$ cat src/rtl/gs_round_sched_pkg.sv
// Shared definitions for the ROLLO-II elimination round scheduler.
// Latency: n/a (types, constants and a width helper only).
// Backpressure: n/a.
package gs_round_sched_pkg;

  // Scheduler FSM encodings (3-bit codes shared with legacy tooling).
  localparam logic [2:0] ST_IDLE = 3'd0;
  localparam logic [2:0] ST_LOAD = 3'd1;
  localparam logic [2:0] ST_KICK = 3'd2;
  localparam logic [2:0] ST_WAIT = 3'd3;
  localparam logic [2:0] ST_FIN  = 3'd4;

  typedef logic [2:0] sched_state_t;

  // Address-width helper; never returns less than 1 so degenerate sizes still elaborate.
  function automatic int gs_clog2(input int n);
    int r;
    r = 0;
    while ((1 << r) < n) r++;
    return (r < 1) ? 1 : r;
  endfunction

endpackage

$ cat src/rtl/gs_round_sched_if.sv
// Bundle of the scheduler's control, loader, elimination and memory port-b signals.
// Latency: n/a (wiring only).
// Backpressure: loader uses valid/ready; err exists only with GS_SCHED_WATCHDOG_EN.
interface gs_round_sched_if
  import gs_round_sched_pkg::*;
#(
  parameter int L  = 4,
  parameter int AW = 3
);
`ifdef GS_SCHED_WATCHDOG_EN
  logic          err;
`endif
  logic          start;
  logic          busy;
  logic          done;
  logic          ld_valid;
  logic          ld_ready;
  logic [L-1:0]  ld_data;
  logic          el_start;
  logic          el_mat_sel;
  logic          el_is_last;
  logic          el_done;
  logic [AW-1:0] el_addrb;
  logic [L-1:0]  el_doutb;
  logic          el_rwb;
  logic [AW-1:0] mem_addrb;
  logic [L-1:0]  mem_doutb;
  logic          mem_rwb;

  // Scheduler side.
  modport slave (
`ifdef GS_SCHED_WATCHDOG_EN
    output err,
`endif
    input  start, ld_valid, ld_data, el_done, el_addrb, el_doutb, el_rwb,
    output busy, done, ld_ready, el_start, el_mat_sel, el_is_last,
    output mem_addrb, mem_doutb, mem_rwb
  );

  // Environment side (decrypt FSM, loader, elimination controller, memory).
  modport master (
`ifdef GS_SCHED_WATCHDOG_EN
    input  err,
`endif
    output start, ld_valid, ld_data, el_done, el_addrb, el_doutb, el_rwb,
    input  busy, done, ld_ready, el_start, el_mat_sel, el_is_last,
    input  mem_addrb, mem_doutb, mem_rwb
  );

endinterface

$ cat src/rtl/gs_round_sched_portb_mux.sv
// Port-b selector: elimination controller when granted, else the registered loader write.
// Latency: purely combinational.
// Backpressure: none; idle port-b drives all zeros.
module gs_portb_mux
  import gs_round_sched_pkg::*;
#(
  parameter int L  = 4,
  parameter int AW = 3
) (
  input  logic          grant,
  input  logic          wr_vld,
  input  logic [AW-1:0] wr_addr,
  input  logic [L-1:0]  wr_dat,
  input  logic [AW-1:0] el_addr,
  input  logic [L-1:0]  el_dat,
  input  logic          el_rw,
  output logic [AW-1:0] mem_addr,
  output logic [L-1:0]  mem_dat,
  output logic          mem_rw
);

  // Grant wins; loader path only shows through while its write strobe is up.
  always_comb begin
    mem_addr = '0;
    mem_dat  = '0;
    mem_rw   = 1'b0;
    if (grant) begin
      mem_addr = el_addr;
      mem_dat  = el_dat;
      mem_rw   = el_rw;
    end else if (wr_vld) begin
      mem_addr = wr_addr;
      mem_dat  = wr_dat;
      mem_rw   = 1'b1;
    end
  end

endmodule

$ cat src/rtl/gs_round_sched.sv
// Round scheduler: loads rows, kicks ROUNDS elimination passes, owns port-b (watchdog: GS_SCHED_WATCHDOG_EN).
// Latency: loader row hits memory one cycle after handshake; done two cycles after the final el_done.
// Backpressure: ld_ready only in LOAD; WAIT blocks on el_done (or watchdog timeout when enabled).
module gs_round_sched
  import gs_round_sched_pkg::*;
#(
  parameter int K      = 6,
  parameter int K1     = 5,
  parameter int L      = 4,
  parameter int KEEP   = 2,
  parameter int ROUNDS = 3
`ifdef GS_SCHED_WATCHDOG_EN
  ,
  parameter int MAXCYC = 1024
`endif
) (
  input logic               clk,
  input logic               rst,
  gs_round_sched_if.slave   bus
);

  localparam int AW = gs_clog2(K);
  localparam int RW = gs_clog2(ROUNDS + 1);

  sched_state_t  state;
  logic [RW-1:0] round;
  logic [AW-1:0] waddr;
  logic [AW-1:0] wend;
  logic          mat_sel;
  logic          is_last;
  logic          done_q;
  logic          hs;
  logic          last_round;

  logic          wr_vld;
  logic [AW-1:0] wr_addr;
  logic [L-1:0]  wr_dat;

`ifdef GS_SCHED_WATCHDOG_EN
  localparam int WW = gs_clog2(MAXCYC + 1);
  logic [WW-1:0] wdcnt;
  logic          err_q;
  assign bus.err = err_q;
`endif

  assign hs           = bus.ld_valid && (state == ST_LOAD);
  assign last_round   = (round == RW'(ROUNDS - 1));
  assign bus.ld_ready = (state == ST_LOAD);
  assign bus.busy     = (state != ST_IDLE);
  assign bus.el_start = (state == ST_KICK);
  assign bus.el_mat_sel = mat_sel;
  assign bus.el_is_last = is_last;
  assign bus.done     = done_q;

  // Schedule FSM: round/address bookkeeping and pass configuration.
  always_ff @(posedge clk) begin
    if (rst) begin
      state   <= ST_IDLE;
      round   <= '0;
      waddr   <= '0;
      wend    <= '0;
      mat_sel <= 1'b0;
      is_last <= 1'b0;
      done_q  <= 1'b0;
`ifdef GS_SCHED_WATCHDOG_EN
      wdcnt   <= '0;
      err_q   <= 1'b0;
`endif
    end else begin
      done_q <= 1'b0;
      case (state)
        ST_IDLE: begin
          if (bus.start) begin
            state <= ST_LOAD;
            round <= '0;
            waddr <= '0;
            wend  <= AW'(K - 1);
`ifdef GS_SCHED_WATCHDOG_EN
            err_q <= 1'b0;
`endif
          end
        end
        ST_LOAD: begin
          if (hs) begin
            waddr <= waddr + AW'(1);
            if (waddr == wend) begin
              state   <= ST_KICK;
              mat_sel <= (round != '0);
              is_last <= last_round;
            end
          end
        end
        ST_KICK: begin
          state <= ST_WAIT;
`ifdef GS_SCHED_WATCHDOG_EN
          wdcnt <= '0;
`endif
        end
        ST_WAIT: begin
          if (bus.el_done) begin
            if (last_round) begin
              state <= ST_FIN;
            end else begin
              round <= round + RW'(1);
              waddr <= AW'(KEEP);
              wend  <= AW'(K1 - 1);
              state <= ST_LOAD;
            end
          end
`ifdef GS_SCHED_WATCHDOG_EN
          else if (wdcnt == WW'(MAXCYC - 1)) begin
            // Pass hung: abandon the schedule without a done pulse.
            state   <= ST_IDLE;
            err_q   <= 1'b1;
            mat_sel <= 1'b0;
            is_last <= 1'b0;
          end else begin
            wdcnt <= wdcnt + WW'(1);
          end
`endif
        end
        ST_FIN: begin
          state   <= ST_IDLE;
          done_q  <= 1'b1;
          mat_sel <= 1'b0;
          is_last <= 1'b0;
        end
        default: state <= ST_IDLE;
      endcase
    end
  end

  // Loader write stage: one registered beat per accepted row.
  always_ff @(posedge clk) begin
    if (rst) begin
      wr_vld  <= 1'b0;
      wr_addr <= '0;
      wr_dat  <= '0;
    end else begin
      wr_vld <= hs;
      if (hs) begin
        wr_addr <= waddr;
        wr_dat  <= bus.ld_data;
      end
    end
  end

  gs_portb_mux #(
    .L  (L),
    .AW (AW)
  ) u_portb_mux (
    .grant    (state == ST_WAIT),
    .wr_vld   (wr_vld),
    .wr_addr  (wr_addr),
    .wr_dat   (wr_dat),
    .el_addr  (bus.el_addrb),
    .el_dat   (bus.el_doutb),
    .el_rw    (bus.el_rwb),
    .mem_addr (bus.mem_addrb),
    .mem_dat  (bus.mem_doutb),
    .mem_rw   (bus.mem_rwb)
  );

endmodule

$ cat src/flat_wrapper.sv
// flat-port wrapper written by rule: the top's interface ports become plain ports
module gs_round_sched_flat import gs_round_sched_pkg::*;
#(
  parameter int K      = 6,
  parameter int K1     = 5,
  parameter int L      = 4,
  parameter int KEEP   = 2,
  parameter int ROUNDS = 3

)
  (clk, rst, bus_start, bus_ld_valid, bus_ld_data, bus_el_done, bus_el_addrb, bus_el_doutb, bus_el_rwb, bus_busy, bus_done, bus_ld_ready, bus_el_start, bus_el_mat_sel, bus_el_is_last, bus_mem_addrb, bus_mem_doutb, bus_mem_rwb);
  gs_round_sched_if #(.L(L), .AW((gs_clog2(K)))) bus_i ();
  input logic clk;
  input logic rst;
  input wire logic [$bits(bus_i.start)-1:0] bus_start;
  input wire logic [$bits(bus_i.ld_valid)-1:0] bus_ld_valid;
  input wire logic [$bits(bus_i.ld_data)-1:0] bus_ld_data;
  input wire logic [$bits(bus_i.el_done)-1:0] bus_el_done;
  input wire logic [$bits(bus_i.el_addrb)-1:0] bus_el_addrb;
  input wire logic [$bits(bus_i.el_doutb)-1:0] bus_el_doutb;
  input wire logic [$bits(bus_i.el_rwb)-1:0] bus_el_rwb;
  output wire logic [$bits(bus_i.busy)-1:0] bus_busy;
  output wire logic [$bits(bus_i.done)-1:0] bus_done;
  output wire logic [$bits(bus_i.ld_ready)-1:0] bus_ld_ready;
  output wire logic [$bits(bus_i.el_start)-1:0] bus_el_start;
  output wire logic [$bits(bus_i.el_mat_sel)-1:0] bus_el_mat_sel;
  output wire logic [$bits(bus_i.el_is_last)-1:0] bus_el_is_last;
  output wire logic [$bits(bus_i.mem_addrb)-1:0] bus_mem_addrb;
  output wire logic [$bits(bus_i.mem_doutb)-1:0] bus_mem_doutb;
  output wire logic [$bits(bus_i.mem_rwb)-1:0] bus_mem_rwb;
  assign bus_i.start = bus_start;
  assign bus_i.ld_valid = bus_ld_valid;
  assign bus_i.ld_data = bus_ld_data;
  assign bus_i.el_done = bus_el_done;
  assign bus_i.el_addrb = bus_el_addrb;
  assign bus_i.el_doutb = bus_el_doutb;
  assign bus_i.el_rwb = bus_el_rwb;
  assign bus_busy = bus_i.busy;
  assign bus_done = bus_i.done;
  assign bus_ld_ready = bus_i.ld_ready;
  assign bus_el_start = bus_i.el_start;
  assign bus_el_mat_sel = bus_i.el_mat_sel;
  assign bus_el_is_last = bus_i.el_is_last;
  assign bus_mem_addrb = bus_i.mem_addrb;
  assign bus_mem_doutb = bus_i.mem_doutb;
  assign bus_mem_rwb = bus_i.mem_rwb;
  gs_round_sched #(.K(K), .K1(K1), .L(L), .KEEP(KEEP), .ROUNDS(ROUNDS)) u_core (.clk(clk), .rst(rst), .bus(bus_i));
endmodule
$ cat config.mk
export PLATFORM = ihp-sg13g2
export DESIGN_NAME = gs_round_sched_flat
export DESIGN_NICKNAME = d
export VERILOG_FILES = /design/src/rtl/gs_round_sched_pkg.sv /design/src/rtl/gs_round_sched_if.sv /design/src/rtl/gs_round_sched_portb_mux.sv /design/src/rtl/gs_round_sched.sv /design/src/flat_wrapper.sv
export SDC_FILE = /design/constraint.sdc
export NUM_CORES = 1
export LEC_CHECK = 0
export BUFFER_PORTS_ARGS = -buffer_cell sg13g2_buf_2
export CORE_MARGIN = 25
export CORE_UTILIZATION = 59
export CTS_CLUSTER_DIAMETER = 30
export DETAILED_ROUTE_END_ITERATION = 12
export PLACE_DENSITY = 0.87
export SYNTH_ARGS = -nofsm -noshare
export SYNTH_HDL_FRONTEND = slang
export SYNTH_SLANG_ARGS = --single-unit
$ cat constraint.sdc
create_clock -name clk -period 2.1 [get_ports clk]
set_input_delay 0.42 -clock clk [delete_from_list [all_inputs] [get_ports clk]]
set_output_delay 0.42 -clock clk [all_outputs]
set_load 0.02 [all_outputs]
==> metrics.txt, run 1 <==
initial core utilization=0.618; Via Count=1139; CTS max path bufs=2; Synth Register Bits=21; Register Area=1030 sq um; total gr overflow=0; clk slew on worst S/H paths=70 ps; sw power=0.157 mW; Hold Crit Class=reg2reg; final worst setup slack=400 ps; final period utilization=0.810; die height=113 um; # resized after CTS=0; GR Metal2 Demand/Resource=0.147; top cells by area, synth=dfrbpq_1, nand3_1, a21oi_1; P&R area growth vs syn=17.0%; IO Count=31; final cell count without fillers=209; combinational fraction of design power=0.126; layout cell share with drive strength beyond 1=0.177; post-DR wirelength/cell=21.7 um; # Post-CTS Setup Buffers=0; initial detailed-routing violation count=93; Post-Place Cells=201; number of global-route vias before repair=1121; FMAX=0.588 GHz; reg2reg path depth=5; Int Pwr=0.653 mW; WP data required=1680 ps; Global Route Usage Sum=0.0531; Clk Latency, worst-skew pair=200 ps; CTS tree=built; CP delay by family, top=buffers and inverters; top-area cell type share of the netlist area=0.444; n_diodes=0; Well Taps=0; Metal3 usage in global routing=0.0710; PortBufs=30; layer with the highest usage=Metal2; final hold vios=0; clk_skew=11.8 ps; H-tree levels=2; Placer Congestion=0.495; final WL=4540 um; R2R Setup Slk=880 ps; Hold-fix buffers, CTS=0; HPWL Detailed=3740 um; run status=finished, final reports clean; area of the multi-input gates=1070 sq um; Metal4 usage=0.00455; clock sink count=21; Die ar.=12700 sq um; post-synth cell types=27; hold path start=u_core.wr_dat[1]; Die Wd=113 um; critical path capture point type=primary output; Tmin final=1700 ps; RSZ-0062 raised after global routing=false; worst slew pin tran=262 ps; total CTS buffers=5; WL Metal4=200 um; Root Driver=buf_2; most used cell, CP=buf_1; Core ar.=3740 sq um; max-fanout violation count=0; Hold EP=u_core.wr_dat[1]; type of origin of the critical path=flop; Core Rows=16; Peak VDD IR=2.85 mV; Vias per Instance=5.45; Nets=225; Final setup viols=0; Leak=77.3 nW; WL Metal2=2650 um; Max Slew Vio Count=0; Metal3 WL=1690 um; FILL cells=178; post-place setup slack=659 ps; register area share after synthesis=0.444; Max stage delay on crit path=260 ps; DR DRC count=0; critical path class=reg2out; hold path cells=2; final hold slack=311 ps; Worst R2R End=u_core.waddr[1]; first-pass GRT wire length=7240 um; CP max FO=8; Post-Synthesis Cells=152; initial antenna violation count=0; first-pass detailed-route iteration total=4; Clk pwr share=0.174; yosys warns=1; largest net degree at the start of global routing=9; antenna viol nets, final=0; sw frac=0.194; critical path cell sequence=nand3b_1, buf_1, buf_1, nand3_1, o21ai_1, buf_2; Critical path buffers and inverters=3; Max-slew headroom=0.896; synthesized area=2320 sq um; Arr. time, crit path=1280 ps; syn avg cell area=15.2 sq um; PD cells=299 nW/um^2; R2R Path Start=u_core.state[1]; Synth area leader=dfrbpq_1; Setup Total Neg Slack=0 ps; sequential share of power=0.700; Max stage delay cell, worst path=nand3b_1; Max Cap Violations=0
worst min-delay path, stage by stage (launching register included):
cell and delay, ps:
dfrbpq_1 200, nand2_1 40, a21oi_1 50
synth_stat cells:
library cell,number
dfrbpq_1,21
inv_1,13
nand2_1,13
nand3_1,13
a21oi_1,11
o21ai_1,11
nor2b_1,9
and2_1,7
nand2b_1,7
nor2_1,7
a21o_1,6
buf_2,4
mux2_1,4
nand4_1,4
and3_1,3
a22oi_1,2
buf_1,2
buf_8,2
nand3b_1,2
nor3_1,2
nor4_1,2
xor2_1,2
a221oi_1,1
buf_16,1
nor2_2,1
nor4_2,1
tiehi,1
sequential cells by signal, summed over array words and instances, names as in the netlist:
signal                 flops
u_core.round               2
u_core.wr_vld              1
u_core.wr_dat              4
u_core.bus.el_mat_sel      1
u_core.bus.el_is_last      1
u_core.waddr               3
u_core.state               3
u_core.bus.done            1
u_core.wr_addr             3
u_core.wend                2
how the worst max path moves through the flow:
stage               startpoint                to  slack (ps)  cells after the start
4_1_cts        u_core.state[0]  bus_mem_doutb[0]         410                      5
5_1_grt        u_core.state[1]  bus_mem_doutb[0]         280                      5
6_report       u_core.state[1]  bus_mem_addrb[1]         400                      6
2_1_floorplan  u_core.state[2]  bus_mem_addrb[0]         880                      5
3_3_place_gp   u_core.state[1]  bus_mem_doutb[1]         710                      5
3_5_place_dp   u_core.state[0]  bus_mem_doutb[0]         660                      5
cell families after synthesis:
family	after synthesis	synth area share
compound gates	31	0.135
flops	21	0.444
buf+inv	22	0.0925
simple gates	71	0.281
xor+xnor	2	0.0125
mux	4	0.0313
other cells	1	0.00313
stage by stage:
| step | instance area [sq um] | total power, mW | utilization |
|---|---|---|---|
| final | 2710 | 0.810 | 0.723 |
| after global routing | 2710 | 0.845 | 0.723 |
| after CTS | 2710 | 0.813 | 0.723 |
| after detailed placement | 2650 | 0.678 | 0.707 |
| after global placement | 2650 | 0.674 | 0.707 |
| after floorplan | 2460 | 0.650 | - |
layout by cell type (no fill, tap or decap), types with 8 or more instances in the layout:
| master | Yosys | layout |
|---|---|---|
| a21oi_1 | 11 | 11 |
| buf_1 | 2 | 8 |
| buf_2 | 4 | 35 |
| dfrbpq_1 | 21 | 21 |
| inv_1 | 13 | 16 |
| nand2_1 | 13 | 13 |
| nand3_1 | 13 | 13 |
| nor2b_1 | 9 | 9 |
| o21ai_1 | 11 | 11 |
| tiehi | 1 | 21 |
power groups by stage:
stage / Clock (mW) / Sequential (mW) / Combinational, mW
final: 0.141 / 0.567 / 0.102
after global routing: 0.164 / 0.567 / 0.115
after CTS: 0.145 / 0.566 / 0.101
after detailed placement: 0 / 0.577 / 0.101
after global placement: 0 / 0.576 / 0.0982
after floorplan: 0 / 0.575 / 0.0755
layer usage:
metal | vias up | share of wire
Metal5 | - | 0
Metal4 | 0 | 0.044
Metal3 | 31 | 0.37
Metal2 | 489 | 0.58
Metal1 | 619 | -
cell type report:
cell class	count	share of cell area
Clock buffer	5	0.0167
Clock inverter	3	0.00603
Inverter	13	0.0261
Multi-Input combinational cell	108	0.393
Sequential cell	21	0.380
Tie cell	21	0.0563
Timing Repair Buffer	38	0.122
No activity file was read; power rests on OpenSTA's default activity.
==> inputs of run 2 (changes only) <==
--- a/config.mk
+++ b/config.mk
@@ -7,10 +7,10 @@
 export LEC_CHECK = 0
 export BUFFER_PORTS_ARGS = -buffer_cell sg13g2_buf_2
 export CORE_MARGIN = 25
-export CORE_UTILIZATION = 59
+export CORE_UTILIZATION = 54
 export CTS_CLUSTER_DIAMETER = 30
 export DETAILED_ROUTE_END_ITERATION = 12
-export PLACE_DENSITY = 0.87
+export PLACE_DENSITY = 0.8
 export SYNTH_ARGS = -nofsm -noshare
 export SYNTH_HDL_FRONTEND = slang
 export SYNTH_SLANG_ARGS = --single-unit
==> constraint.sdc (replaced) <==
create_clock -name clk -period 1.7 [get_ports clk]
set_input_delay 0.34 -clock clk [delete_from_list [all_inputs] [get_ports clk]]
set_output_delay 0.34 -clock clk [all_outputs]
set_load 0.02 [all_outputs]
==> run 2 against run 1 <==
  * Global-route usage decreased by 0.52 points
  * Critical path depth decreased by 2
  * Combinational power increased by 25%
  * First-iteration DRC count decreased by 27%
  * Hold slack got worse by 14 ps
  * Total power increased by 23%
  * Worst setup slack got worse by 140 ps
  * Wire length increased by 1.5%
  * Sequential share of layout area unchanged
  * Largest cell class unchanged
  * Highest routed layer unchanged
==> metrics.txt, run 2 (same netlist as run 1, synthesis figures left out) <==
run status=finished, final reports clean; final WL=4610 um (+1.5%); layout cell share with drive strength beyond 1=0.177 (unchanged); critical path class=reg2out; Clk Latency, worst-skew pair=190 ps (about the same); first-pass detailed-route iteration total=4 (unchanged); Setup Total Neg Slack=0 ps (unchanged); Via Count=1116 (-2.0%); WP data required=1360 ps (-320 ps); Max stage delay on crit path=240 ps (-20 ps); Tmin final=1440 ps; Nets=225 (unchanged); max reg flops=4 (unchanged); antenna viol nets, final=0 (unchanged); first-pass GRT wire length=7290 um (+0.69%); most common cell after layout, fill and taps aside=buf_2; Well Taps=0 (unchanged); Root Driver=buf_2; Core Rows=16 (unchanged); critical path cell sequence=nand3b_1, buf_1, mux2_1, buf_2; Metal3 WL=1720 um (+1.5%); Final setup viols=0 (unchanged); Max-slew headroom=0.894 (-0.00178); reg2reg path depth=6 (+1); type of origin of the critical path=flop; Arr. time, crit path=1100 ps (-180 ps); # Post-CTS Setup Buffers=0 (unchanged); Global Route Usage Sum=0.0480 (-0.00515); P&R area growth vs syn=17.0% (unchanged); R2R Path Start=u_core.state[0]; Post-Place Cells=201 (unchanged); PortBufs=30 (unchanged); post-DR wirelength/cell=22.0 um (+1.5%); PD cells=367 nW/um^2 (+23%); Peak VDD IR=5.15 mV (+81%); Hold Crit Class=in2reg; RSZ-0062 raised after global routing=false; hold path cells=2 (unchanged); total gr overflow=0 (unchanged); hold path start=rst; Leak=81.7 nW (+5.6%); number of global-route vias before repair=1110 (-0.98%); final hold vios=0 (unchanged); Biggest register=u_core.wr_dat; FMAX=0.695 GHz; clk_skew=9.66 ps (-2.12 ps); Placer Congestion=0.467 (-5.6%); WL Metal4=96 um (-52%); Die ar.=13300 sq um (+5.1%); initial antenna violation count=0 (unchanged); final cell count without fillers=209 (unchanged); total CTS buffers=5 (unchanged); IO Count=31 (unchanged); Max stage delay cell, worst path=dfrbpq_1; DR DRC count=0 (unchanged); most frequent cells in the layout=buf_2, dfrbpq_1, tiehi; HPWL Detailed=3810 um (+2.0%); Die Wd=115 um (+2.5%); CP max FO=7 (-1); initial detailed-routing violation count=68 (-27%); max-fanout violation count=0 (unchanged); clock sink count=21 (unchanged); worst slew pin tran=266 ps (+4.47 ps); WL Metal2=2790 um (+5.5%); clk slew on worst S/H paths=70 ps (about the same); final period utilization=0.846; Worst R2R End=u_core.waddr[1]; R2R Setup Slk=350 ps (-530 ps); H-tree levels=2 (unchanged); critical path capture point type=primary output; initial core utilization=0.591 (-0.0275); CTS max path bufs=2 (unchanged); Hold EP=u_core.round[0]; Core ar.=3920 sq um (+4.7%); CTS tree=built; Max Slew Vio Count=0 (unchanged); Hold-fix buffers, CTS=0 (unchanged); Max Cap Violations=0 (unchanged); Vias per Instance=5.34 (-2.0%); Util after Layout=0.691 (-0.0321); # resized after CTS=0 (unchanged); die height=115 um (+2.5%); n_diodes=0 (unchanged); largest net degree at the start of global routing=9 (unchanged)
## run 2: cell counts in the layout (fill, tap and decap cells not counted)
No cell type changed its count.
## run 2: cell type report
class	count	area, sq um
fill	223	1210
sequential	21	1030
clock buffer	5	45.4
tie	21	152
timing repair buffer	38	330
multi-input combinational	108	1070
clock inverter	3	16.3
inverter	13	70.8
## run 2: how the worst max path moves through the flow
stage                                from                to  slack (ps)  depth (start not counted)
after CTS                 u_core.state[1]       bus_mem_rwb         260                          4
after detailed placement  u_core.state[0]   u_core.waddr[1]         410                          6
after global placement    u_core.state[0]   u_core.waddr[1]         440                          6
final                     u_core.state[1]       bus_mem_rwb         260                          4
after global routing      u_core.state[1]       bus_mem_rwb         160                          4
after floorplan           u_core.state[2]  bus_mem_addrb[0]         560                          5
## run 2: critical path, delay by kind of cell (launching register included)
kind | cells | cell delay (ps)
muxes | 1 | 160
buffers and inverters | 2 | 280
DFF | 1 | 240
and+or+nand+nor | 1 | 220
## run 2: report_power, final
part | internal, mW | switching, mW
sequential | 0.689 | 0.0102
combinational | 0.0545 | 0.0732
clock | 0.0640 | 0.104
## run 2: layer usage
layer   share of wire  GRT usage  vias to the layer above
Metal2           0.61      0.132                      470
Metal1              -          -                      621
Metal3           0.37     0.0670                       25
Metal5              0          0                        -
Metal4          0.021          0                        0
## run 2: metrics by stage
stage	setup slack, ps	hold slack (ps)	power, mW	cell area [sq um]
after global placement	443	284	0.834	2650
after floorplan	565	278	0.803	2460
after CTS	259	286	0.998	2710
after global routing	157	276	1.03	2710
after detailed placement	406	294	0.837	2650
final	262	297	0.995	2710
